Note: the PDK is modified. The flow below ran on IHP SG13G2 with a modified .lib file, in which the cells' delays, pin capacitances and power were randomly rescaled. The results are therefore not those of the original IHP SG13G2. The other PDK files (.lef, .gds, wire RC) are unchanged.

$ cat config.mk
export PLATFORM = ihp-sg13g2
export DESIGN_NAME = bf16_addsub_arbiter
export DESIGN_NICKNAME = d
export VERILOG_FILES = /design/src/rtl/bf16_pkg.sv /design/src/rtl/bf16_rsp_fifo.sv /design/src/rtl/bf16_addsub_arbiter.sv
export SDC_FILE = /design/constraint.sdc
export NUM_CORES = 1
export LEC_CHECK = 0
export ABC_AREA = 1
export BUFFER_PORTS_ARGS = -buffer_cell sg13g2_buf_2
export CORE_ASPECT_RATIO = 1.75
export CORE_UTILIZATION = 41
export DETAILED_ROUTE_END_ITERATION = 6
export HOLD_SLACK_MARGIN = 0.03
export LIB_FILES = /design/modified/sg13g2_stdcell_typ_1p20V_25C.lib
export PLACE_DENSITY = 0.66
export REMOVE_ABC_BUFFERS = 1
export SLEW_MARGIN = 40
export SYNTH_ARGS = -nofsm -noshare
export SYNTH_HDL_FRONTEND = slang
export SYNTH_HIERARCHICAL = 1
export SYNTH_SLANG_ARGS = --single-unit
$ cat constraint.sdc
create_clock -name clk -period 2.3 [get_ports clk]
set_input_delay 0.115 -clock clk [delete_from_list [all_inputs] [get_ports clk]]
set_output_delay 0.115 -clock clk [all_outputs]
set_load 0.03 [all_outputs]
$ cat src/rtl/bf16_pkg.sv
// Shared bf16 types and constants for the shared-adder arbiter and its response path.
package bf16_pkg;

  typedef logic [15:0] bf16_t;

  localparam bf16_t BF16_ONE  = 16'h3F80;
  localparam bf16_t BF16_PINF = 16'h7F80;

  // Requester id width for the default four-requester configuration
  localparam int RSP_ID_W = 2;

  typedef struct packed {
    logic [RSP_ID_W-1:0] id;
    bf16_t               data;
  } bf16_rsp_t;

  // Modular add of a small offset to an index in 0..n-1
  function automatic int wrap_add(input int base, input int off, input int n);
    int s;
    s = base + off;
    return (s >= n) ? (s - n) : s;
  endfunction

endpackage

$ cat src/rtl/bf16_rsp_fifo.sv
// In-order response FIFO with a registered head entry.
// The head register is what the consumer sees, so data/id stay stable
// while the head waits. Push and pop may coincide at any fill level.
module bf16_rsp_fifo
  import bf16_pkg::*;
#(
  parameter int DEPTH = 4,
  parameter int WIDTH = 18,
  localparam int PTR_W = (DEPTH > 1) ? $clog2(DEPTH) : 1,
  localparam int CNT_W = $clog2(DEPTH + 1)
) (
  input  logic             clk,
  input  logic             rst,
  input  logic             push,
  input  logic [WIDTH-1:0] din,
  input  logic             pop,
  output logic [WIDTH-1:0] dout,
  output logic             full,
  output logic             empty,
  output logic [CNT_W-1:0] count
);

  logic [WIDTH-1:0] mem_q [DEPTH];
  logic [PTR_W-1:0] wr_ptr_q, wr_ptr_d;
  logic [PTR_W-1:0] rd_ptr_q, rd_ptr_d;
  logic [CNT_W-1:0] count_q, count_d;
  logic             head_vld_q, head_vld_d;
  logic [WIDTH-1:0] head_q, head_d;
  logic             pop_s, push_s, mem_we_s, full_s;
  logic [CNT_W-1:0] mem_cnt_s;

  // Compute head refill, storage write and occupancy for the next cycle
  always_comb begin
    full_s     = (count_q == CNT_W'(DEPTH));
    pop_s      = pop & head_vld_q;
    push_s     = push & (~full_s | pop_s);
    mem_cnt_s  = count_q - {{(CNT_W-1){1'b0}}, head_vld_q};
    head_vld_d = head_vld_q;
    head_d     = head_q;
    rd_ptr_d   = rd_ptr_q;
    wr_ptr_d   = wr_ptr_q;
    mem_we_s   = 1'b0;
    if (~head_vld_q | pop_s) begin
      if (mem_cnt_s != {CNT_W{1'b0}}) begin
        head_d     = mem_q[rd_ptr_q];
        head_vld_d = 1'b1;
        rd_ptr_d   = PTR_W'(wrap_add(int'(rd_ptr_q), 1, DEPTH));
        mem_we_s   = push_s;
      end else if (push_s) begin
        head_d     = din;
        head_vld_d = 1'b1;
      end else begin
        head_vld_d = 1'b0;
      end
    end else begin
      mem_we_s = push_s;
    end
    if (mem_we_s) begin
      wr_ptr_d = PTR_W'(wrap_add(int'(wr_ptr_q), 1, DEPTH));
    end else begin
      wr_ptr_d = wr_ptr_q;
    end
    case ({push_s, pop_s})
      2'b10:   count_d = count_q + CNT_W'(1'b1);
      2'b01:   count_d = count_q - CNT_W'(1'b1);
      default: count_d = count_q;
    endcase
  end

  // Control and head registers with synchronous reset
  always_ff @(posedge clk) begin
    if (rst) begin
      wr_ptr_q   <= {PTR_W{1'b0}};
      rd_ptr_q   <= {PTR_W{1'b0}};
      count_q    <= {CNT_W{1'b0}};
      head_vld_q <= 1'b0;
      head_q     <= {WIDTH{1'b0}};
    end else begin
      wr_ptr_q   <= wr_ptr_d;
      rd_ptr_q   <= rd_ptr_d;
      count_q    <= count_d;
      head_vld_q <= head_vld_d;
      head_q     <= head_d;
    end
  end

  // Storage behind the head; contents are don't-care until written
  always_ff @(posedge clk) begin
    if (mem_we_s) begin
      mem_q[wr_ptr_q] <= din;
    end
  end

  assign dout  = head_q;
  assign full  = full_s;
  assign empty = ~head_vld_q;
  assign count = count_q;

endmodule

$ cat src/rtl/bf16_addsub_arbiter.sv
// Round-robin sharing of one registered bf16 add/sub unit among NUM_REQ requesters.
// Issued ops are tracked by an id tag pipe matching the adder latency; results
// land in an in-order FIFO. The outstanding count caps issues at FIFO_DEPTH so
// the non-stallable adder can always push its result.
module bf16_addsub_arbiter
  import bf16_pkg::*;
#(
  parameter int NUM_REQ    = 4,
  parameter int ADD_LAT    = 1,
  parameter int FIFO_DEPTH = 4,
  localparam int ID_W      = $clog2(NUM_REQ)
) (
  input  logic                    clk,
  input  logic                    rst,
  input  logic [NUM_REQ-1:0]      req_valid,
  output logic [NUM_REQ-1:0]      req_ready,
  input  logic [NUM_REQ*16-1:0]   req_a,
  input  logic [NUM_REQ*16-1:0]   req_b,
  input  logic [NUM_REQ-1:0]      req_sub,
  output logic [15:0]             add_a,
  output logic [15:0]             add_b,
  output logic                    add_cntl,
  input  logic [15:0]             add_c,
  output logic                    rsp_valid,
  input  logic                    rsp_ready,
  output logic [15:0]             rsp_data,
  output logic [ID_W-1:0]         rsp_id,
  output logic                    busy
);

  localparam int CNT_W = $clog2(FIFO_DEPTH + 1);

  logic [ID_W-1:0]               rr_ptr_q, rr_ptr_d;
  logic [CNT_W-1:0]              outstanding_q, outstanding_d;
  logic                          busy_q, busy_d;
  logic [ADD_LAT-1:0]            tag_vld_q, tag_vld_d;
  logic [ADD_LAT-1:0][ID_W-1:0]  tag_id_q, tag_id_d;

  logic                          grant_vld_s;
  logic [ID_W-1:0]               grant_id_s;
  logic                          issue_s;
  logic                          pop_s;
  logic                          fifo_empty_s, fifo_full_s;
  logic [CNT_W-1:0]              fifo_count_s;
  logic [ID_W+15:0]              fifo_dout_s;
  logic                          fifo_unused_s;

  // Requester index k positions after the round-robin pointer
  function automatic logic [ID_W-1:0] rr_cand(input logic [ID_W-1:0] ptr, input int k);
    return ID_W'(wrap_add(int'(ptr), k, NUM_REQ));
  endfunction

  // Pick the first valid requester starting at the round-robin pointer
  always_comb begin
    grant_vld_s = 1'b0;
    grant_id_s  = {ID_W{1'b0}};
    for (int k = 0; k < NUM_REQ; k++) begin
      if (!grant_vld_s && req_valid[rr_cand(rr_ptr_q, k)]) begin
        grant_vld_s = 1'b1;
        grant_id_s  = rr_cand(rr_ptr_q, k);
      end else begin
        grant_vld_s = grant_vld_s;
        grant_id_s  = grant_id_s;
      end
    end
  end

  // Issue only with room for the result; a same-cycle pop does not make room
  assign issue_s = grant_vld_s & (outstanding_q < CNT_W'(FIFO_DEPTH)) & ~rst;
  assign pop_s   = rsp_valid & rsp_ready;

  // Grant and adder operands; all zero in cycles without an issue
  always_comb begin
    req_ready = {NUM_REQ{1'b0}};
    add_a     = 16'h0000;
    add_b     = 16'h0000;
    add_cntl  = 1'b0;
    if (issue_s) begin
      req_ready[grant_id_s] = 1'b1;
      add_a                 = req_a[16*grant_id_s +: 16];
      add_b                 = req_b[16*grant_id_s +: 16];
      add_cntl              = req_sub[grant_id_s];
    end else begin
      req_ready = {NUM_REQ{1'b0}};
    end
  end

  // Next pointer, outstanding count, busy flag and tag pipe contents
  always_comb begin
    if (issue_s) begin
      rr_ptr_d = ID_W'(wrap_add(int'(grant_id_s), 1, NUM_REQ));
    end else begin
      rr_ptr_d = rr_ptr_q;
    end
    case ({issue_s, pop_s})
      2'b10:   outstanding_d = outstanding_q + CNT_W'(1'b1);
      2'b01:   outstanding_d = outstanding_q - CNT_W'(1'b1);
      default: outstanding_d = outstanding_q;
    endcase
    busy_d       = (outstanding_d != {CNT_W{1'b0}});
    tag_vld_d    = tag_vld_q;
    tag_id_d     = tag_id_q;
    tag_vld_d[0] = issue_s;
    tag_id_d[0]  = grant_id_s;
    for (int i = 1; i < ADD_LAT; i++) begin
      tag_vld_d[i] = tag_vld_q[i-1];
      tag_id_d[i]  = tag_id_q[i-1];
    end
  end

  // State registers; reset drops every in-flight tag
  always_ff @(posedge clk) begin
    if (rst) begin
      rr_ptr_q      <= {ID_W{1'b0}};
      outstanding_q <= {CNT_W{1'b0}};
      busy_q        <= 1'b0;
      tag_vld_q     <= {ADD_LAT{1'b0}};
      tag_id_q      <= {(ADD_LAT*ID_W){1'b0}};
    end else begin
      rr_ptr_q      <= rr_ptr_d;
      outstanding_q <= outstanding_d;
      busy_q        <= busy_d;
      tag_vld_q     <= tag_vld_d;
      tag_id_q      <= tag_id_d;
    end
  end

  bf16_rsp_fifo #(
    .DEPTH (FIFO_DEPTH),
    .WIDTH (ID_W + 16)
  ) u_rsp_fifo (
    .clk   (clk),
    .rst   (rst),
    .push  (tag_vld_q[ADD_LAT-1]),
    .din   ({tag_id_q[ADD_LAT-1], add_c}),
    .pop   (rsp_ready),
    .dout  (fifo_dout_s),
    .full  (fifo_full_s),
    .empty (fifo_empty_s),
    .count (fifo_count_s)
  );

  // The outstanding counter already bounds occupancy, so full/count are not needed here
  assign fifo_unused_s = ^{fifo_full_s, fifo_count_s};

  assign rsp_valid = ~fifo_empty_s;
  assign rsp_data  = fifo_dout_s[15:0];
  assign rsp_id    = fifo_dout_s[ID_W+15:16];
  assign busy      = busy_q;

endmodule

$ cat ihp-sg13g2_excerpts/config.mk
# Some lines of ihp-sg13g2/config.mk
# A value set with ?= is a default, which the design's own settings replace.
export DONT_USE_CELLS += \
sg13g2_lgcp_1 \
sg13g2_sighold \
sg13g2_slgcp_1 \
sg13g2_dfrbp_2
export IO_PLACER_V ?= Metal2
export IO_PLACER_H ?= Metal3
export CORE_MARGIN ?= 17.5
export PLACE_DENSITY ?= 0.65
export MIN_ROUTING_LAYER    ?= Metal2
export MAX_ROUTING_LAYER    ?= Metal5
$ cat ihp-sg13g2_excerpts/tech.lef
# Some lines of ihp-sg13g2/lef/sg13g2_tech.lef
LAYER Metal2
  TYPE ROUTING ;
  DIRECTION VERTICAL ;
  PITCH 0.48 ;
  WIDTH 0.20 ;
END Metal2
LAYER Metal3
  TYPE ROUTING ;
  DIRECTION HORIZONTAL ;
  PITCH 0.42 ;
  WIDTH 0.20 ;
END Metal3
LAYER Metal4
  TYPE ROUTING ;
  DIRECTION VERTICAL ;
  PITCH 0.48 ;
  WIDTH 0.20 ;
END Metal4
LAYER Metal5
  TYPE ROUTING ;
  DIRECTION HORIZONTAL ;
  PITCH 0.42 ;
  WIDTH 0.20 ;
END Metal5
# Some lines of ihp-sg13g2/lef/sg13g2_stdcell.lef
SITE CoreSite
  CLASS CORE ;
  SIZE 0.48 BY 3.78 ;
END CoreSite
$ cat ihp-sg13g2_excerpts/setRC.tcl
# Some lines of ihp-sg13g2/setRC.tcl
# kohm/um and pF/um, for estimates until the routed wires are extracted.
set_layer_rc -layer Metal2 -resistance 2.53519E-03 -capacitance 1.69121E-04
set_layer_rc -layer Metal3 -resistance 1.54329E-03 -capacitance 1.82832E-04
set_layer_rc -layer Metal4 -resistance 6.31424E-04 -capacitance 1.66454E-04
set_layer_rc -layer Metal5 -resistance 6.84051E-04 -capacitance 8.57431E-05
set_wire_rc -signal -resistance 2.07259E-03 -capacitance 1.73072E-04
set_wire_rc -clock -resistance 2.48603E-03 -capacitance 1.44812E-04
$ cat ihp-sg13g2_excerpts/modified/cells.lib
/* modified .lib (not the original values) */
/* An excerpt, not the whole library; the values are the modified ones that the flow read. It holds,
   for a selection of cell families, the type with the most total area after synthesis of the first
   run. Some cells of the worst setup path after layout of the first run are included. Some of that
   path's arcs have their delay table, with only the index points near the path's slews and loads.
   Of an arc's conditions, only those that set its delay on the path are kept. Further tables are
   examples, with their first few index points only. Other cells, attributes and tables are omitted.
   */
/* /design/modified/sg13g2_stdcell_typ_1p20V_25C.lib (modified) */
library (sg13g2_stdcell_typ_1p20V_25C) {
  delay_model : table_lookup;
  capacitive_load_unit (1,pf);
  leakage_power_unit : "1pW";
  time_unit : "1ns";
  voltage_unit : "1V";
  nom_voltage : 1.2;
  power_lut_template (POWER_7x7ds1) {
    variable_1 : input_transition_time;
    variable_2 : total_output_net_capacitance;
  }
  lu_table_template (TIMING_DELAY_7x7ds1) {
    variable_1 : input_net_transition;
    variable_2 : total_output_net_capacitance;
  }
  power_lut_template (passive_POWER_7x1ds1) {
    variable_1 : input_transition_time;
  }
  cell (sg13g2_a21oi_1) {
    area : 9.072;
    cell_leakage_power : 82.4234;
    pin (Y) {
      direction : "output";
      function : "!((A1*A2)+B1)";
      max_capacitance : 0.3;
      internal_power () {
        related_pin : "B1";
        rise_power (POWER_7x7ds1) {
          index_1 ("0.0186, 0.0966");
          index_2 ("0.001, 0.0234, 0.039");
          values ( \
            "0.00125672, 0.00150747, 0.00148434", \
            "0.00122341, 0.00136801, 0.00139492" \
          );
        }
      }
    }
    pin (A1) {
      direction : "input";
      capacitance : 0.00322489;
    }
    pin (A2) {
      direction : "input";
      capacitance : 0.00326295;
    }
    pin (B1) {
      direction : "input";
      capacitance : 0.00307977;
    }
  }
  cell (sg13g2_a21oi_2) {
    area : 14.5152;
    pin (Y) {
      direction : "output";
      function : "!((A1*A2)+B1)";
      max_capacitance : 0.6;
      timing () {
        related_pin : "B1";
        timing_sense : negative_unate;
        timing_type : combinational;
        when : "(A1 * !A2)";
        cell_rise (TIMING_DELAY_7x7ds1) {
          index_1 ("0.0186, 0.0966, 0.174");
          index_2 ("0.001, 0.0468, 0.078");
          values ( \
            "0.0241195, 0.106319, 0.160639", \
            "0.0396326, 0.12746, 0.181921", \
            "0.0487013, 0.147801, 0.202894" \
          );
        }
      }
    }
    pin (A1) {
      direction : "input";
      capacitance : 0.00621995;
    }
    pin (A2) {
      direction : "input";
      capacitance : 0.0065059;
    }
    pin (B1) {
      direction : "input";
      capacitance : 0.00603492;
    }
  }
  cell (sg13g2_and2_1) {
    area : 9.072;
    cell_leakage_power : 170.636;
    pin (X) {
      direction : "output";
      function : "(A*B)";
      max_capacitance : 0.3;
      timing () {
        related_pin : "A";
        timing_sense : positive_unate;
        timing_type : combinational;
        cell_rise (TIMING_DELAY_7x7ds1) {
          index_1 ("0.0186, 0.0966");
          index_2 ("0.001, 0.0234");
          values ( \
            "0.0603307, 0.122925", \
            "0.0896234, 0.153103" \
          );
        }
      }
    }
    pin (A) {
      direction : "input";
      capacitance : 0.00233916;
    }
    pin (B) {
      direction : "input";
      capacitance : 0.00233323;
    }
  }
  cell (sg13g2_buf_1) {
    area : 7.2576;
    pin (X) {
      direction : "output";
      function : "A";
      max_capacitance : 0.3;
      timing () {
        related_pin : "A";
        timing_sense : positive_unate;
        timing_type : combinational;
        cell_rise (TIMING_DELAY_7x7ds1) {
          index_1 ("0.0186, 0.0966, 0.174, 0.3294");
          index_2 ("0.0234, 0.039");
          values ( \
            "0.0945583, 0.130291", \
            "0.122367, 0.158157", \
            "0.140039, 0.175761", \
            "0.166217, 0.201873" \
          );
        }
      }
    }
    pin (A) {
      direction : "input";
      capacitance : 0.00178808;
    }
  }
  cell (sg13g2_buf_8) {
    area : 23.5872;
    cell_leakage_power : 602.64;
    pin (X) {
      direction : "output";
      function : "A";
      max_capacitance : 2.4;
    }
    pin (A) {
      direction : "input";
      capacitance : 0.00676697;
    }
  }
  cell (sg13g2_dfrbpq_1) {
    area : 48.9888;
    cell_leakage_power : 296.099;
    pin (Q) {
      direction : "output";
      function : "IQ";
      max_capacitance : 0.3;
      timing () {
        related_pin : "CLK";
        timing_sense : non_unate;
        timing_type : rising_edge;
        cell_rise (TIMING_DELAY_7x7ds1) {
          index_1 ("0.0186, 0.0966");
          index_2 ("0.001, 0.0234");
          values ( \
            "0.159438, 0.225987", \
            "0.197761, 0.264896" \
          );
        }
      }
    }
    pin (CLK) {
      direction : "input";
      capacitance : 0.00227114;
      internal_power () {
        rise_power (passive_POWER_7x1ds1) {
          index_1 ("0.0186, 0.0966, 0.174");
          values ( \
            "0.00563387, 0.00543685, 0.00545032" \
          );
        }
      }
    }
    pin (D) {
      direction : "input";
      capacitance : 0.00116409;
    }
    pin (RESET_B) {
      direction : "input";
      capacitance : 0.00417106;
    }
    ff (IQ,IQN) {
      clear : "RESET_B'";
      clocked_on : "CLK";
      next_state : "D";
    }
  }
  cell (sg13g2_inv_1) {
    area : 5.4432;
    cell_leakage_power : 42.8422;
    pin (Y) {
      direction : "output";
      function : "!(A)";
      max_capacitance : 0.3;
      timing () {
        related_pin : "A";
        timing_sense : negative_unate;
        timing_type : combinational;
        cell_rise (TIMING_DELAY_7x7ds1) {
          index_1 ("0.0186, 0.0966, 0.174");
          index_2 ("0.001, 0.0234, 0.039");
          values ( \
            "0.0178913, 0.0738603, 0.111479", \
            "0.0346551, 0.11082, 0.149938", \
            "0.0430296, 0.140096, 0.183776" \
          );
        }
      }
    }
    pin (A) {
      direction : "input";
      capacitance : 0.00275275;
    }
  }
  cell (sg13g2_nand2_1) {
    area : 7.2576;
    cell_leakage_power : 94.2449;
    pin (Y) {
      direction : "output";
      function : "!(A*B)";
      max_capacitance : 0.3;
    }
    pin (A) {
      direction : "input";
      capacitance : 0.0024819;
    }
    pin (B) {
      direction : "input";
      capacitance : 0.00256118;
    }
  }
  cell (sg13g2_nand2_2) {
    area : 10.8864;
    pin (Y) {
      direction : "output";
      function : "!(A*B)";
      max_capacitance : 0.6;
      timing () {
        related_pin : "A";
        timing_sense : negative_unate;
        timing_type : combinational;
        cell_fall (TIMING_DELAY_7x7ds1) {
          index_1 ("0.0966, 0.174");
          index_2 ("0.001, 0.0468, 0.078");
          values ( \
            "0.0486642, 0.169885, 0.237191", \
            "0.0604594, 0.205843, 0.277278" \
          );
        }
      }
    }
    pin (A) {
      direction : "input";
      capacitance : 0.00480879;
    }
    pin (B) {
      direction : "input";
      capacitance : 0.00491329;
    }
  }
  cell (sg13g2_nor2_1) {
    area : 7.2576;
    cell_leakage_power : 84.582;
    pin (Y) {
      direction : "output";
      function : "!(A+B)";
      max_capacitance : 0.3;
      internal_power () {
        related_pin : "B";
        rise_power (POWER_7x7ds1) {
          index_1 ("0.0186, 0.0966, 0.174");
          index_2 ("0.001, 0.0234, 0.039");
          values ( \
            "0.00130969, 0.00155465, 0.00155612", \
            "0.00126078, 0.00140614, 0.00142697", \
            "0.00135113, 0.00139317, 0.00140434" \
          );
        }
      }
    }
    pin (A) {
      direction : "input";
      capacitance : 0.00252376;
    }
    pin (B) {
      direction : "input";
      capacitance : 0.00242282;
    }
  }
  cell (sg13g2_nor3_1) {
    area : 9.072;
    pin (Y) {
      direction : "output";
      function : "!(A+B+C)";
      max_capacitance : 0.3;
      timing () {
        related_pin : "C";
        timing_sense : negative_unate;
        timing_type : combinational;
        cell_rise (TIMING_DELAY_7x7ds1) {
          index_1 ("0.0186, 0.0966");
          index_2 ("0.0234, 0.039, 0.0648");
          values ( \
            "0.197045, 0.302238, 0.475919", \
            "0.219696, 0.325302, 0.49946" \
          );
        }
      }
    }
    pin (A) {
      direction : "input";
      capacitance : 0.00249911;
    }
    pin (B) {
      direction : "input";
      capacitance : 0.00250848;
    }
    pin (C) {
      direction : "input";
      capacitance : 0.00240597;
    }
  }
  cell (sg13g2_o21ai_1) {
    area : 9.072;
    cell_leakage_power : 111.443;
    pin (Y) {
      direction : "output";
      function : "!((A1+A2)*B1)";
      max_capacitance : 0.3;
      timing () {
        related_pin : "B1";
        timing_sense : negative_unate;
        timing_type : combinational;
        when : "(!A1 * A2)";
        cell_rise (TIMING_DELAY_7x7ds1) {
          index_1 ("0.0186, 0.0966");
          index_2 ("0.001, 0.0234");
          values ( \
            "0.0165131, 0.0654337", \
            "0.031495, 0.0927713" \
          );
        }
      }
    }
    pin (A1) {
      direction : "input";
      capacitance : 0.00306811;
    }
    pin (A2) {
      direction : "input";
      capacitance : 0.00303995;
    }
    pin (B1) {
      direction : "input";
      capacitance : 0.00292076;
    }
  }
  cell (sg13g2_tiehi) {
    area : 7.2576;
    cell_leakage_power : 55.1628;
    pin (L_HI) {
      direction : "output";
      function : "1";
    }
  }
  cell (sg13g2_xnor2_1) {
    area : 14.5152;
    cell_leakage_power : 149.971;
    pin (Y) {
      direction : "output";
      function : "!(A^B)";
      max_capacitance : 0.3;
    }
    pin (A) {
      direction : "input";
      capacitance : 0.00579044;
    }
    pin (B) {
      direction : "input";
      capacitance : 0.00524096;
    }
  }
  cell (sg13g2_xor2_1) {
    area : 14.5152;
    pin (X) {
      direction : "output";
      function : "(A^B)";
      max_capacitance : 0.3;
      timing () {
        related_pin : "A";
        timing_sense : positive_unate;
        timing_type : combinational;
        when : "!B";
        cell_rise (TIMING_DELAY_7x7ds1) {
          index_1 ("0.0966, 0.174");
          index_2 ("0.001, 0.0234");
          values ( \
            "0.0956578, 0.21281", \
            "0.117579, 0.234174" \
          );
        }
      }
    }
    pin (A) {
      direction : "input";
      capacitance : 0.00591763;
    }
    pin (B) {
      direction : "input";
      capacitance : 0.00528968;
    }
  }
}
(results with the modified .lib)
=== Use of the excerpt's cells after synthesis of the first run ===
{| class="wikitable"
|+ Instances and area
! library cell !! number !! area of all instances (µm²)
|-
| dfrbpq_1 || 109 || 5339.8
|-
| a21oi_1 || 140 || 1270.1
|-
| nor2_1 || 131 || 950.7
|-
| a21oi_2 || 64 || 929.0
|-
| inv_1 || 141 || 767.5
|-
| o21ai_1 || 71 || 644.1
|-
| nor3_1 || 63 || 571.5
|-
| buf_8 || 24 || 566.1
|-
| buf_1 || 21 || 152.4
|-
| nand2_1 || 17 || 123.4
|-
| xnor2_1 || 2 || 29.0
|-
| xor2_1 || 2 || 29.0
|-
| tiehi || 2 || 14.5
|-
| nand2_2 || 1 || 10.9
|-
| and2_1 || 1 || 9.1
|-
| other types (12) || 121 || 1619.0
|-
| all cells || 910 || 13026.1
|}

=== Cell delays on the worst setup path of the routed design of the first run ===
Extracted parasitics: loads include the wires, and delays are computed at the effective capacitance, not at the whole load.

* Kind: register to output
* Launch clock arrival: 0.2122 ns

{| class="wikitable"
|+ Arcs
! library cell !! arc !! edges !! wire delay to the input (ns) !! input transition (ns) !! fanout !! output load (pF) !! arc delay (ns)
|-
| dfrbpq_1 || CLK -> Q || rise -> rise || 0.0000 || 0.0219 || 4 || 0.0128 || 0.1960
|-
| buf_1 || A -> X || rise -> rise || 0.0001 || 0.0619 || 8 || 0.0387 || 0.1448
|-
| xor2_1 || A -> X || rise -> rise || 0.0007 || 0.1337 || 4 || 0.0182 || 0.1959
|-
| nand2_2 || A -> Y || rise -> fall || 0.0001 || 0.1564 || 2 || 0.0090 || 0.0822
|-
| o21ai_1 || B1 -> Y || fall -> rise || 0.0000 || 0.0597 || 5 || 0.0202 || 0.0718
|-
| nor3_1 || C -> Y || rise -> fall || 0.0001 || 0.1457 || 1 || 0.0027 || 0.0476
|-
| nor3_1 || C -> Y || fall -> rise || 0.0000 || 0.0317 || 8 || 0.0320 || 0.2586
|-
| buf_1 || A -> X || rise -> rise || 0.0006 || 0.3241 || 6 || 0.0236 || 0.1654
|-
| buf_1 || A -> X || rise -> rise || 0.0006 || 0.0855 || 7 || 0.0290 || 0.1311
|-
| buf_1 || A -> X || rise -> rise || 0.0005 || 0.1020 || 7 || 0.0261 || 0.1297
|-
| nor3_1 || C -> Y || rise -> fall || 0.0003 || 0.0925 || 1 || 0.0079 || 0.0524
|-
| a21oi_2 || B1 -> Y || fall -> rise || 0.0001 || 0.0373 || 1 || 0.0106 || 0.0453
|-
| a21oi_2 || A2 -> Y || rise -> fall || 0.0002 || 0.0486 || 1 || 0.0032 || 0.0338
|-
| buf_2 || A -> X || fall -> fall || 0.0000 || 0.0324 || 1 || 0.0359 || 0.0935
|}

* Arrival time: 1.8642 ns
* Data required time: 2.1850 ns
* Slack: 0.3208 ns

(results with the modified .lib)
==> results.cfg, run 1 <==
[status]
status = finished with violations
violations = fanout limit

[critical_path]
worst_setup_path_end_kind = output port
cp.required_ns = 2.18
cp.arrival_ns = 1.86
startpoint_type = flop
critPathKind = reg -> out
crit_fanout = 8

[power]
power_frac_comb_pct = 55.2
p_clk_share_pct = 16.1
power_density_nw_per_um2 = 476.4
total_power_w = 0.007588
seq_power_share_pct = 28.7
leakage_nw = 959.8
ir_drop_uv = 7482
internal_power_w = 0.003726
switching_share_pct = 50.89
netSwitchingPower_w = 0.003861

[detailed_routing]
drc_errors = 0
dr.pass1.iters = 4
ant_nets = 0
wl_metal3_mm = 12.39
wl_per_cell_um = 22.20
wl_mm = 28.28
via_per_inst = 5.280
drt_iter0_drc = 389
wirelength_metal2_mm = 14.97
top_layer = Metal4
wl_metal4_um = 919
via_count = 6727

[sta]
max_freq_ghz = 0.5053
fin_crit_ns = 1.979
hold_viol_final = 0
drv_fanout = 1
tightest_slew_ns = 0.3241
slew_violations = 0
max-slew-margin-rel_pct = 87.07
setup_viol = 0
finalSetupTns_ns = 0
rsz0062_at_grt = no
worst_clock_skew_ns = 0.004568
fin_crit_sh_pct = 86.05

[global_route]
grt_use_total_pct = 8.332
grt_pass1_wl_mm = 43.52
antenna_found_initial = 0
grt_pass1_vias = 6655
grt_max_degree = 17
gr-total-overflow = 0

[die]
n_tap_cell = 0
die_x_um = 169.7
core_um2 = 31500
die_area_um2 = 45970
initial_core_util_pct = 41.36
die_h_um = 270.8
io_pins = 212
num_rows = 62

[synth]
yosysUniqueCellTypes = 27
syn_inst = 910
avgSynthCellArea_um2 = 14.32
syn_area_um2 = 13030
synth-main-ff-cell = dfrbpq_1
yosysSeqAreaShare_pct = 40.99
yosys_warnings = 4
ys_ff_latch = 109

[clock_tree]
cts_setup_buffers = 0
holdBufCountCts = 0
clock_sinks = 109
cts_resized = 0
cts_root_buf = buf_8
clk_path_buf_depth = 2
cts.clk_slew.worst_paths_ns = 0.02
clk_latency_ns = 0.21
tritoncts = built
numCtsBuffers = 17
htreeDepth = 4

[place]
dpl.hpwl_mm = 23.70
gp_congestion = 0.6895
port_buffers = 211

[finish]
seqCellArea_um2 = 5340
syn_to_final_growth_pct = 22.27
nNetsFinal = 1428
drive_above_1_share_pct = 28.34
filler_cell_count = 1925
multiInputGateArea_um2 = 5668
num_antenna_cells = 0

[min_path]
min_path_type = in -> reg

[job]
drv_cap = 0
==> routing by layer <==
metal   vias up  GRT usage [%]
Metal3      123          12.80
Metal4        0         0.1954
Metal1     3683              -
Metal2     2921          21.18
Metal5        -              0
==> synthesized netlist by cell type (2+ instances only) <==
library cell    n  area (µm²)
tiehi           2       14.52
nor2_2         59       642.3
a21oi_1       140        1270
o21ai_1        71       644.1
xnor2_1         2       29.03
nor2_1        131       950.7
a22oi_1        33       358.0
nor3_1         63       571.5
inv_2           2       14.52
nor4_1          2       21.77
nor2b_1         3       27.22
buf_2           7       63.50
nor2b_2         2       25.40
nand2_1        17       123.4
inv_1         141       767.5
buf_8          24       566.1
a21oi_2        64       929.0
buf_16          9       408.2
buf_1          21       152.4
xor2_1          2       29.03
dfrbpq_1      109        5340
==> state kept, by name (all words and copies together) (netlist names), named ones only <==
name and cells:
u_rsp_fifo/rd_ptr_q 2, u_rsp_fifo/dout 18, u_rsp_fifo/head_vld_q 1, u_rsp_fifo/count 3, u_rsp_fifo/mem_q 72, busy 1
tag_id_q 2, rr_ptr_q 2, outstanding_q 3, tag_vld_q 1, u_rsp_fifo/wr_ptr_q 2
==> cell families after synthesis <==
family	count (synthesis)	share of synthesized area, %
AO/OA/AOI/OAI	308	24.57
XOR/XNOR	4	0.4457
buffers and inverters	206	15.39
flip-flops	109	40.99
other	2	0.1114
AND/OR/NAND/NOR	281	18.48
==> placed cells by master, fill, tap and decap left out, drive strengths merged <==
master / instances
nor2b: 5
nor3: 64
nor4: 2
a21oi: 204
inv: 144
tiehi: 109
nand2: 18
dfrbpq: 109
buf: 319
and2: 1
nand3: 1
xor2: 2
o21ai: 71
xnor2: 2
a22oi: 33
nor2: 190
==> path summary, 6_finish.rpt <==
check / start / endpoint / slack [ns] / cells past startpoint
max: rr_ptr_q[0]$_SDFFE_PP0P_ / add_b[1] / 0.32 / 13
min: add_c[7] / u_rsp_fifo/mem_q[2][7]$_DFFE_PP_ / 0.09 / 3
max reg2reg: u_rsp_fifo/count[0]$_SDFFE_PP0P_ / u_rsp_fifo/mem_q[3][2]$_DFFE_PP_ / 0.80 / 8
min reg2reg: u_rsp_fifo/mem_q[0][15]$_DFFE_PP_ / u_rsp_fifo/mem_q[0][15]$_DFFE_PP_ / 0.27 / 2
==> per-stage QoR <==
step | std cells | utilization (%) | hold slack, ns | setup WS (ns) | cell area (µm²)
after floorplan | 955 | - | 0.1597 | 0.3398 | 12600
after global placement | 1254 | 48.10 | 0.2592 | 0.6370 | 15150
after detailed placement | 1254 | 48.10 | 0.2603 | 0.5557 | 15150
after CTS | 1274 | 50.57 | 0.08233 | 0.3099 | 15930
after global routing | 1274 | 50.57 | 0.08086 | 0.08373 | 15930
final | 1274 | 50.57 | 0.09363 | 0.3208 | 15930
==> area by class of cell <==
type,instances,area share (%)
multi-input cells,593,35.58
flip-flops and latches,109,33.52
repair buffers,299,16.03
inverters,144,5.023
tie cells,109,4.966
clock buffers,20,4.875
==> power by group through the flow <==
stage               registers (W)  logic (W)  clock network, W
floorplan                 0.00229    0.00263                 0
global placement          0.00218    0.00411                 0
detailed placement        0.00219    0.00416                 0
CTS                       0.00219    0.00418           0.00125
global route              0.00225    0.00472           0.00132
finish                    0.00218    0.00419           0.00122
==> worst max-delay path, stage by stage, from the launching register on <==
cell and delay (ns):
dfrbpq_1 0.20, buf_1 0.14, xor2_1 0.20, nand2_2 0.08, o21ai_1 0.07, nor3_1 0.05
nor3_1 0.26, buf_1 0.17, buf_1 0.13, buf_1 0.13, nor3_1 0.05, a21oi_2 0.05
a21oi_2 0.03, buf_2 0.09
No activity file was read; power rests on OpenSTA's default activity.
==> inputs of run 2 (changes only) <==
- PLACE_DENSITY: 0.66 -> 0.67
- SYNTH_HIERARCHICAL: 1 -> unset
(results with the modified .lib)
==> run 2 against run 1 <==
- the run still ends with fanout limit unresolved
- fmax up 1.9%
- largest cell class unchanged
- largest power group unchanged
- sequential share of layout area is 0.46 points higher
- non-clock buffer count decreased by 1
==> results.cfg, run 2 <==
[global_route]
gr-total-overflow = 0
grt_pass1_wl_mm = 43.62
antenna_found_initial = 0
grt_use_total_pct = 8.775
grt_max_degree = 17
grt_pass1_vias = 6595

[critical_path]
crit_buf_inv = 6
r2r_end = rr_ptr_q[1]$_SDFFE_PP0P_
startpoint_type = flop
reg2reg_from = rr_ptr_q[0]$_SDFFE_PP0P_
max_stage_delay_ns = 0.21
r2r_slack_ns = 0.81
worst_setup_path_end_kind = output port
crit_slowest_cell = dfrbpq_1
cp.arrival_ns = 1.83
cp.required_ns = 2.18
critPathKind = reg -> out
critical_path.top_delay_family = buffers and inverters
crit_fanout = 8
worst-r2r-cell-count = 15
cp_cell_sequence = buf_1, inv_1, nor2_1, nor2_1, nand2_1, o21ai_1, nor2_2, nand2b_2, o21ai_1, buf_1, inv_1, nor2_1, buf_1, a22oi_1, a21oi_2, buf_2

[place]
port_buffers = 211
gp_congestion = 0.6594
pre_cts_slack_ns = 0.6029
place_area_um2 = 14850
dpl.hpwl_mm = 23.72
dpl.cell_count = 1214

[detailed_routing]
via_count = 6480
ant_nets = 0
wl_per_cell_um = 23.08
drc_errors = 0
wl_mm = 28.59
wirelength_metal2_mm = 14.23
drt_iter0_drc = 369
wl_metal3_mm = 13.31
dr.pass1.iters = 4
wl_metal4_mm = 1.050
via_per_inst = 5.230

[finish]
fin_cells = 1239
design_area_um2 = 15710
drive_above_1_share_pct = 26.31
final_common_cell = buf_2
num_antenna_cells = 0
syn_to_final_growth_pct = 26.65
nNetsFinal = 1393
final_cell_mix = buf_2 (214), nor2_1 (159), a21oi_1 (125)
largest_reg_flops = 72
max_flop_register = u_rsp_fifo.mem_q

[synth]
avgSynthCellArea_um2 = 14.20
yosys_warnings = 1
synth_area_leaders = dfrbpq_1 (43%), nor2_1 (9.3%), a21oi_1 (9.1%)
yosysMostFrequentCell = nor2_1
syn_area_um2 = 12410
yosysTopAreaCell = dfrbpq_1
yosysSeqAreaShare_pct = 43.05
syn_inst = 874
ys_ff_latch = 109
synth-main-ff-cell = dfrbpq_1
yosysUniqueCellTypes = 26
synth_common_cells = nor2_1 (159), a21oi_1 (125), inv_1 (112)
synth_top_area_share_pct = 43.05

[job]
drv_cap = 0

[clock_tree]
htreeDepth = 4
holdBufCountCts = 4
cts_root_buf = buf_8
numCtsBuffers = 17
clock_sinks = 109
clk_latency_ns = 0.21
cts.clk_slew.worst_paths_ns = 0.02
cts_resized = 0
clk_path_buf_depth = 2
tritoncts = built
cts_setup_buffers = 0

[sta]
max-slew-margin-rel_pct = 78.13
worst_clock_skew_ns = 0.005101
hold_slack_ns = 0.05013
hold_viol_final = 0
tightest_slew_ns = 0.5485
fin_ws_ns = 0.3582
fin_crit_ns = 1.942
rsz0062_at_grt = no
finalSetupTns_ns = 0
fin_crit_sh_pct = 84.43
setup_viol = 0
max_freq_ghz = 0.5150
slew_violations = 0
drv_fanout = 1

[power]
internal_power_w = 0.003622
leakage_nw = 872.4
netSwitchingPower_w = 0.003240
p_clk_share_pct = 17.8
power_frac_comb_pct = 51.9
switching_share_pct = 47.21
seq_power_share_pct = 30.3
ir_drop_uv = 20150
power_density_nw_per_um2 = 436.8

[status]
status = finished with violations
violations = fanout limit

[die]
die_area_um2 = 44140
core_um2 = 29720
num_rows = 60
io_pins = 212
die_h_um = 265.1
n_tap_cell = 0
die_x_um = 166.5
initial_core_util_pct = 41.75

[min_path]
min_from = add_c[4]
worst_hold_path.num_cells = 3
hold_end = u_rsp_fifo.mem_q[0][4]$_DFFE_PP_
min_path_type = in -> reg
## run 2: cell count changes in the layout (fill, tap and decap cells not counted), moves of 5 or more
| cell | delta |
|---|---|
| a22oi_1 | +19 |
| nor2b_2 | +27 |
| mux2_1 | +17 |
| dlygate4sd3_1 | +5 |
| nor3_1 | -14 |
| o21ai_1 | -39 |
| nand2_1 | +27 |
| nor2_2 | -27 |
| a21oi_2 | -33 |
| nor2b_1 | +9 |
| a21oi_1 | -15 |
| nor2_1 | +28 |
| buf_1 | -6 |
| inv_1 | -29 |
## run 2: worst max-delay path by stage
stage	cells after the start	endpoint	slack (ns)	startpoint
floorplan	7	req_ready[3]	0.26	rr_ptr_q[0]$_SDFFE_PP0P_
global placement	14	add_a[8]	0.65	rr_ptr_q[0]$_SDFFE_PP0P_
detailed placement	16	add_a[12]	0.60	rr_ptr_q[0]$_SDFFE_PP0P_
CTS	16	add_a[12]	0.36	rr_ptr_q[0]$_SDFFE_PP0P_
global route	16	add_a[12]	0.16	rr_ptr_q[0]$_SDFFE_PP0P_
finish	16	add_b[0]	0.36	rr_ptr_q[0]$_SDFFE_PP0P_
## run 2: cell type report
type,count,area (µm²)
Clock buffer,20,776.6
Fill cell,1773,14010
Inverter,113,616.9
Multi-Input combinational cell,590,5597
Sequential cell,109,5340
Tie cell,109,791.1
Timing Repair Buffer,298,2591
## run 2: power by group through the flow
| stage | combinational, W | clock [W] | sequential [W] |
|---|---|---|---|
| finish | 0.00356 | 0.00122 | 0.00208 |
| global route | 0.00399 | 0.00132 | 0.00214 |
| CTS | 0.00356 | 0.00125 | 0.00209 |
| detailed placement | 0.00354 | 0 | 0.00209 |
| global placement | 0.00350 | 0 | 0.00208 |
| floorplan | 0.00217 | 0 | 0.00223 |
## run 2: layer usage
metal | share of wire (%) | up-vias | GRT usage (%)
Metal1 | - | 3559 | -
Metal2 | 50 | 2790 | 21.83
Metal3 | 47 | 131 | 13.95
Metal4 | 3.7 | 0 | 0.3031
Metal5 | 0 | - | 0
## run 2: cell families (layout without fill, tap and decap cells)
kind of cell	Yosys count	after routing	synth area share (%)
simple gates	329	329	22.51
buf+inv	174	431	11.79
xor+xnor	3	3	0.3510
other cells	1	109	0.05851
mux	17	17	2.487
compound gates	241	241	19.76
flops	109	109	43.05
## run 2: worst register-to-register path, stage by stage (launching register included)
cell and delay (ns):
dfrbpq_1 0.21, buf_1 0.13, inv_1 0.07, nor2_1 0.05, nor2_1 0.05, nand2_1 0.05, o21ai_1 0.04, nor2_2 0.05
nand2b_2 0.04, o21ai_1 0.12, buf_1 0.14, buf_1 0.14, buf_1 0.12, nor3_1 0.05, nor3_1 0.08, nor2_1 0.03
## run 2: per-stage QoR
| step | power, W | util [%] |
|---|---|---|
| 6_report | 0.006863 | 52.87 |
| 5_1_grt | 0.007450 | 52.87 |
| 4_1_cts | 0.006895 | 52.81 |
| 3_5_place_dp | 0.005629 | 49.98 |
| 3_3_place_gp | 0.005582 | 49.98 |
| 2_1_floorplan | 0.004398 | - |
==> inputs of run 3 (changes only) <==
- PLACE_DENSITY: 0.67 -> 0.69
- clock period: 2.3 -> 1.6 ns (I/O delays scaled with it)
(results with the modified .lib)
==> run 3 against run 2 <==
- the flow still finishes with violations (fanout limit)
- first-iteration DRC count is 20% higher
- count of clock-buffer cells in the layout stayed put
- clock skew is 0.011 ns higher
- sequential share of layout area is 1.2 points lower
- sequential power is 45% higher
- global-route usage hardly changed
- non-clock buffer count is 38 higher
- largest power group unchanged
==> results.cfg, run 3 (same netlist as run 2, synthesis figures left out) <==
[status]
status = finished with violations
violations = fanout limit

[critical_path]
r2r_end = u_rsp_fifo.mem_q[0][14]$_DFFE_PP_
cp_cell_sequence = buf_4, nor2_1, a21oi_1, inv_1, o21ai_1, nand2b_2, o21ai_1, inv_2, nor2_2, buf_1, buf_8, a22oi_1, a21oi_2, buf_2
crit_buf_inv = 6
crit_fanout = 8
worst-r2r-cell-count = 11
startpoint_type = flop
crit_top_cell = o21ai_1
worst_setup_path_end_kind = output port
critical_path.top_delay_family = buffers and inverters
crit_slowest_cell = dfrbpq_2
cp.arrival_ns = 1.41
cp.required_ns = 1.52
r2r_slack_ns = 0.25
reg2reg_from = u_rsp_fifo.head_vld_q$_SDFFE_PP0P_
max_stage_delay_ns = 0.20
critPathKind = reg -> out

[clock_tree]
clk_path_buf_depth = 2
numCtsBuffers = 17
cts.clk_slew.worst_paths_ns = 0.02
clock_sinks = 109
clk_latency_ns = 0.22
tritoncts = built
cts_root_buf = buf_8
htreeDepth = 4

[finish]
max_flop_register = u_rsp_fifo.mem_q
multiInputGateArea_um2 = 5666
utilization_pct = 54.88
nNetsFinal = 1431
final_cell_mix = buf_2 (239), nor2_1 (156), a21oi_1 (125)
drive_above_1_share_pct = 29.29
num_antenna_cells = 0
filler_cell_count = 1723
syn_to_final_growth_pct = 31.46
final_common_cell = buf_2
design_area_um2 = 16310
seqCellArea_um2 = 5342
largest_reg_flops = 72

[place]
port_buffers = 211
gp_congestion = 0.6413
place_area_um2 = 14950
dpl.hpwl_mm = 23.62

[global_route]
grt_max_degree = 17
grt_pass1_wl_mm = 43.74
gr-total-overflow = 0
grt_use_total_pct = 8.737
antenna_found_initial = 0
grt_pass1_vias = 6710

[detailed_routing]
ant_nets = 0
via_count = 6744
via_per_inst = 5.281
drc_errors = 0
wl_metal4_um = 919
wl_metal3_mm = 12.91
dr.pass1.iters = 5
wirelength_metal2_mm = 14.86
drt_iter0_drc = 443
wl_mm = 28.75
wl_per_cell_um = 22.51

[sta]
hold_viol_final = 0
setup_viol = 0
worst_clock_skew_ns = 0.01619
fin_crit_sh_pct = 93.14
tightest_slew_ns = 0.3127
max_freq_ghz = 0.6710
rsz0062_at_grt = yes
fin_crit_ns = 1.490
drv_fanout = 1
finalSetupTns_ns = 0
max-slew-margin-rel_pct = 87.53
slew_violations = 0

[die]
die_x_um = 166.5
io_pins = 212
n_tap_cell = 0
die_area_um2 = 44140
initial_core_util_pct = 41.75
die_h_um = 265.1
num_rows = 60
core_um2 = 29720

[power]
leakage_nw = 850.7
total_power_w = 0.01025
power_density_nw_per_um2 = 628.6
ir_drop_uv = 20790

[min_path]
min_from = rsp_ready
min_path_type = in -> reg
hold_end = u_rsp_fifo.head_vld_q$_SDFFE_PP0P_
worst_hold_path.num_cells = 4

[job]
drv_cap = 0
run 3: cell count changes in the layout (fill, tap and decap cells not counted), sizes merged:
cell,before,now
dlygate4sd3,5,17
buf,313,339
run 3: metrics by stage:
step / instances / hold slack, ns / setup WS, ns
global route: 1277 / 0.1393 / -0.03600
floorplan: 921 / 0.1247 / -0.4085
finish: 1277 / 0.1368 / 0.1098
CTS: 1266 / 0.1389 / -0.01097
global placement: 1225 / 0.2258 / 0.2031
detailed placement: 1225 / 0.2301 / 0.1600
run 3: where the power goes:
group / internal (W) / switching [W]
sequential: 0.00271 / 0.000307
clock: 0.00109 / 0.000675
combinational: 0.00167 / 0.00380
run 3: how the worst max path moves through the flow:
stage	start	endpoint	slack [ns]	cells after the start
after global routing	rr_ptr_q[0]$_SDFFE_PP0P_	add_a[15]	-0.04	15
after CTS	rr_ptr_q[0]$_SDFFE_PP0P_	add_a[7]	-0.01	13
final	rr_ptr_q[0]$_SDFFE_PP0P_	add_b[3]	0.11	14
after floorplan	rr_ptr_q[0]$_SDFFE_PP0P_	req_ready[3]	-0.41	7
after global placement	rr_ptr_q[0]$_SDFFE_PP0P_	add_a[2]	0.20	15
after detailed placement	rr_ptr_q[0]$_SDFFE_PP0P_	add_b[3]	0.16	13
run 3: timing repair:
action | in CTS | in global routing
gates cloned | 0 | 0
endpoints found under the setup margin | 33 | 35
pin swaps | 0 | 4
hold buffers | 17 | 0
resized for setup | 6 | 43
setup buffers | 4 | 11
hold endpoints to repair | 48 | 0
run 3: worst min-delay path, cell delays in order:
cell	delay, ns
buf_2	0.05
nor2_1	0.05
nor2_1	0.09
a21oi_1	0.04
run 3: per-layer routing:
metal | GRT usage, % | vias up | share of wire [%]
Metal5 | 0 | - | 0.21
Metal4 | 0.05226 | 4 | 3.2
Metal3 | 13.50 | 154 | 45
Metal2 | 22.50 | 2941 | 52
Metal1 | - | 3645 | -
run 3: cell type report:
type,instances,area share (%)
timing repair buffer,336,19.09
clock buffer,20,4.761
sequential,109,32.75
multi-input combinational,590,34.74
inverter,113,3.805
tie,109,4.850
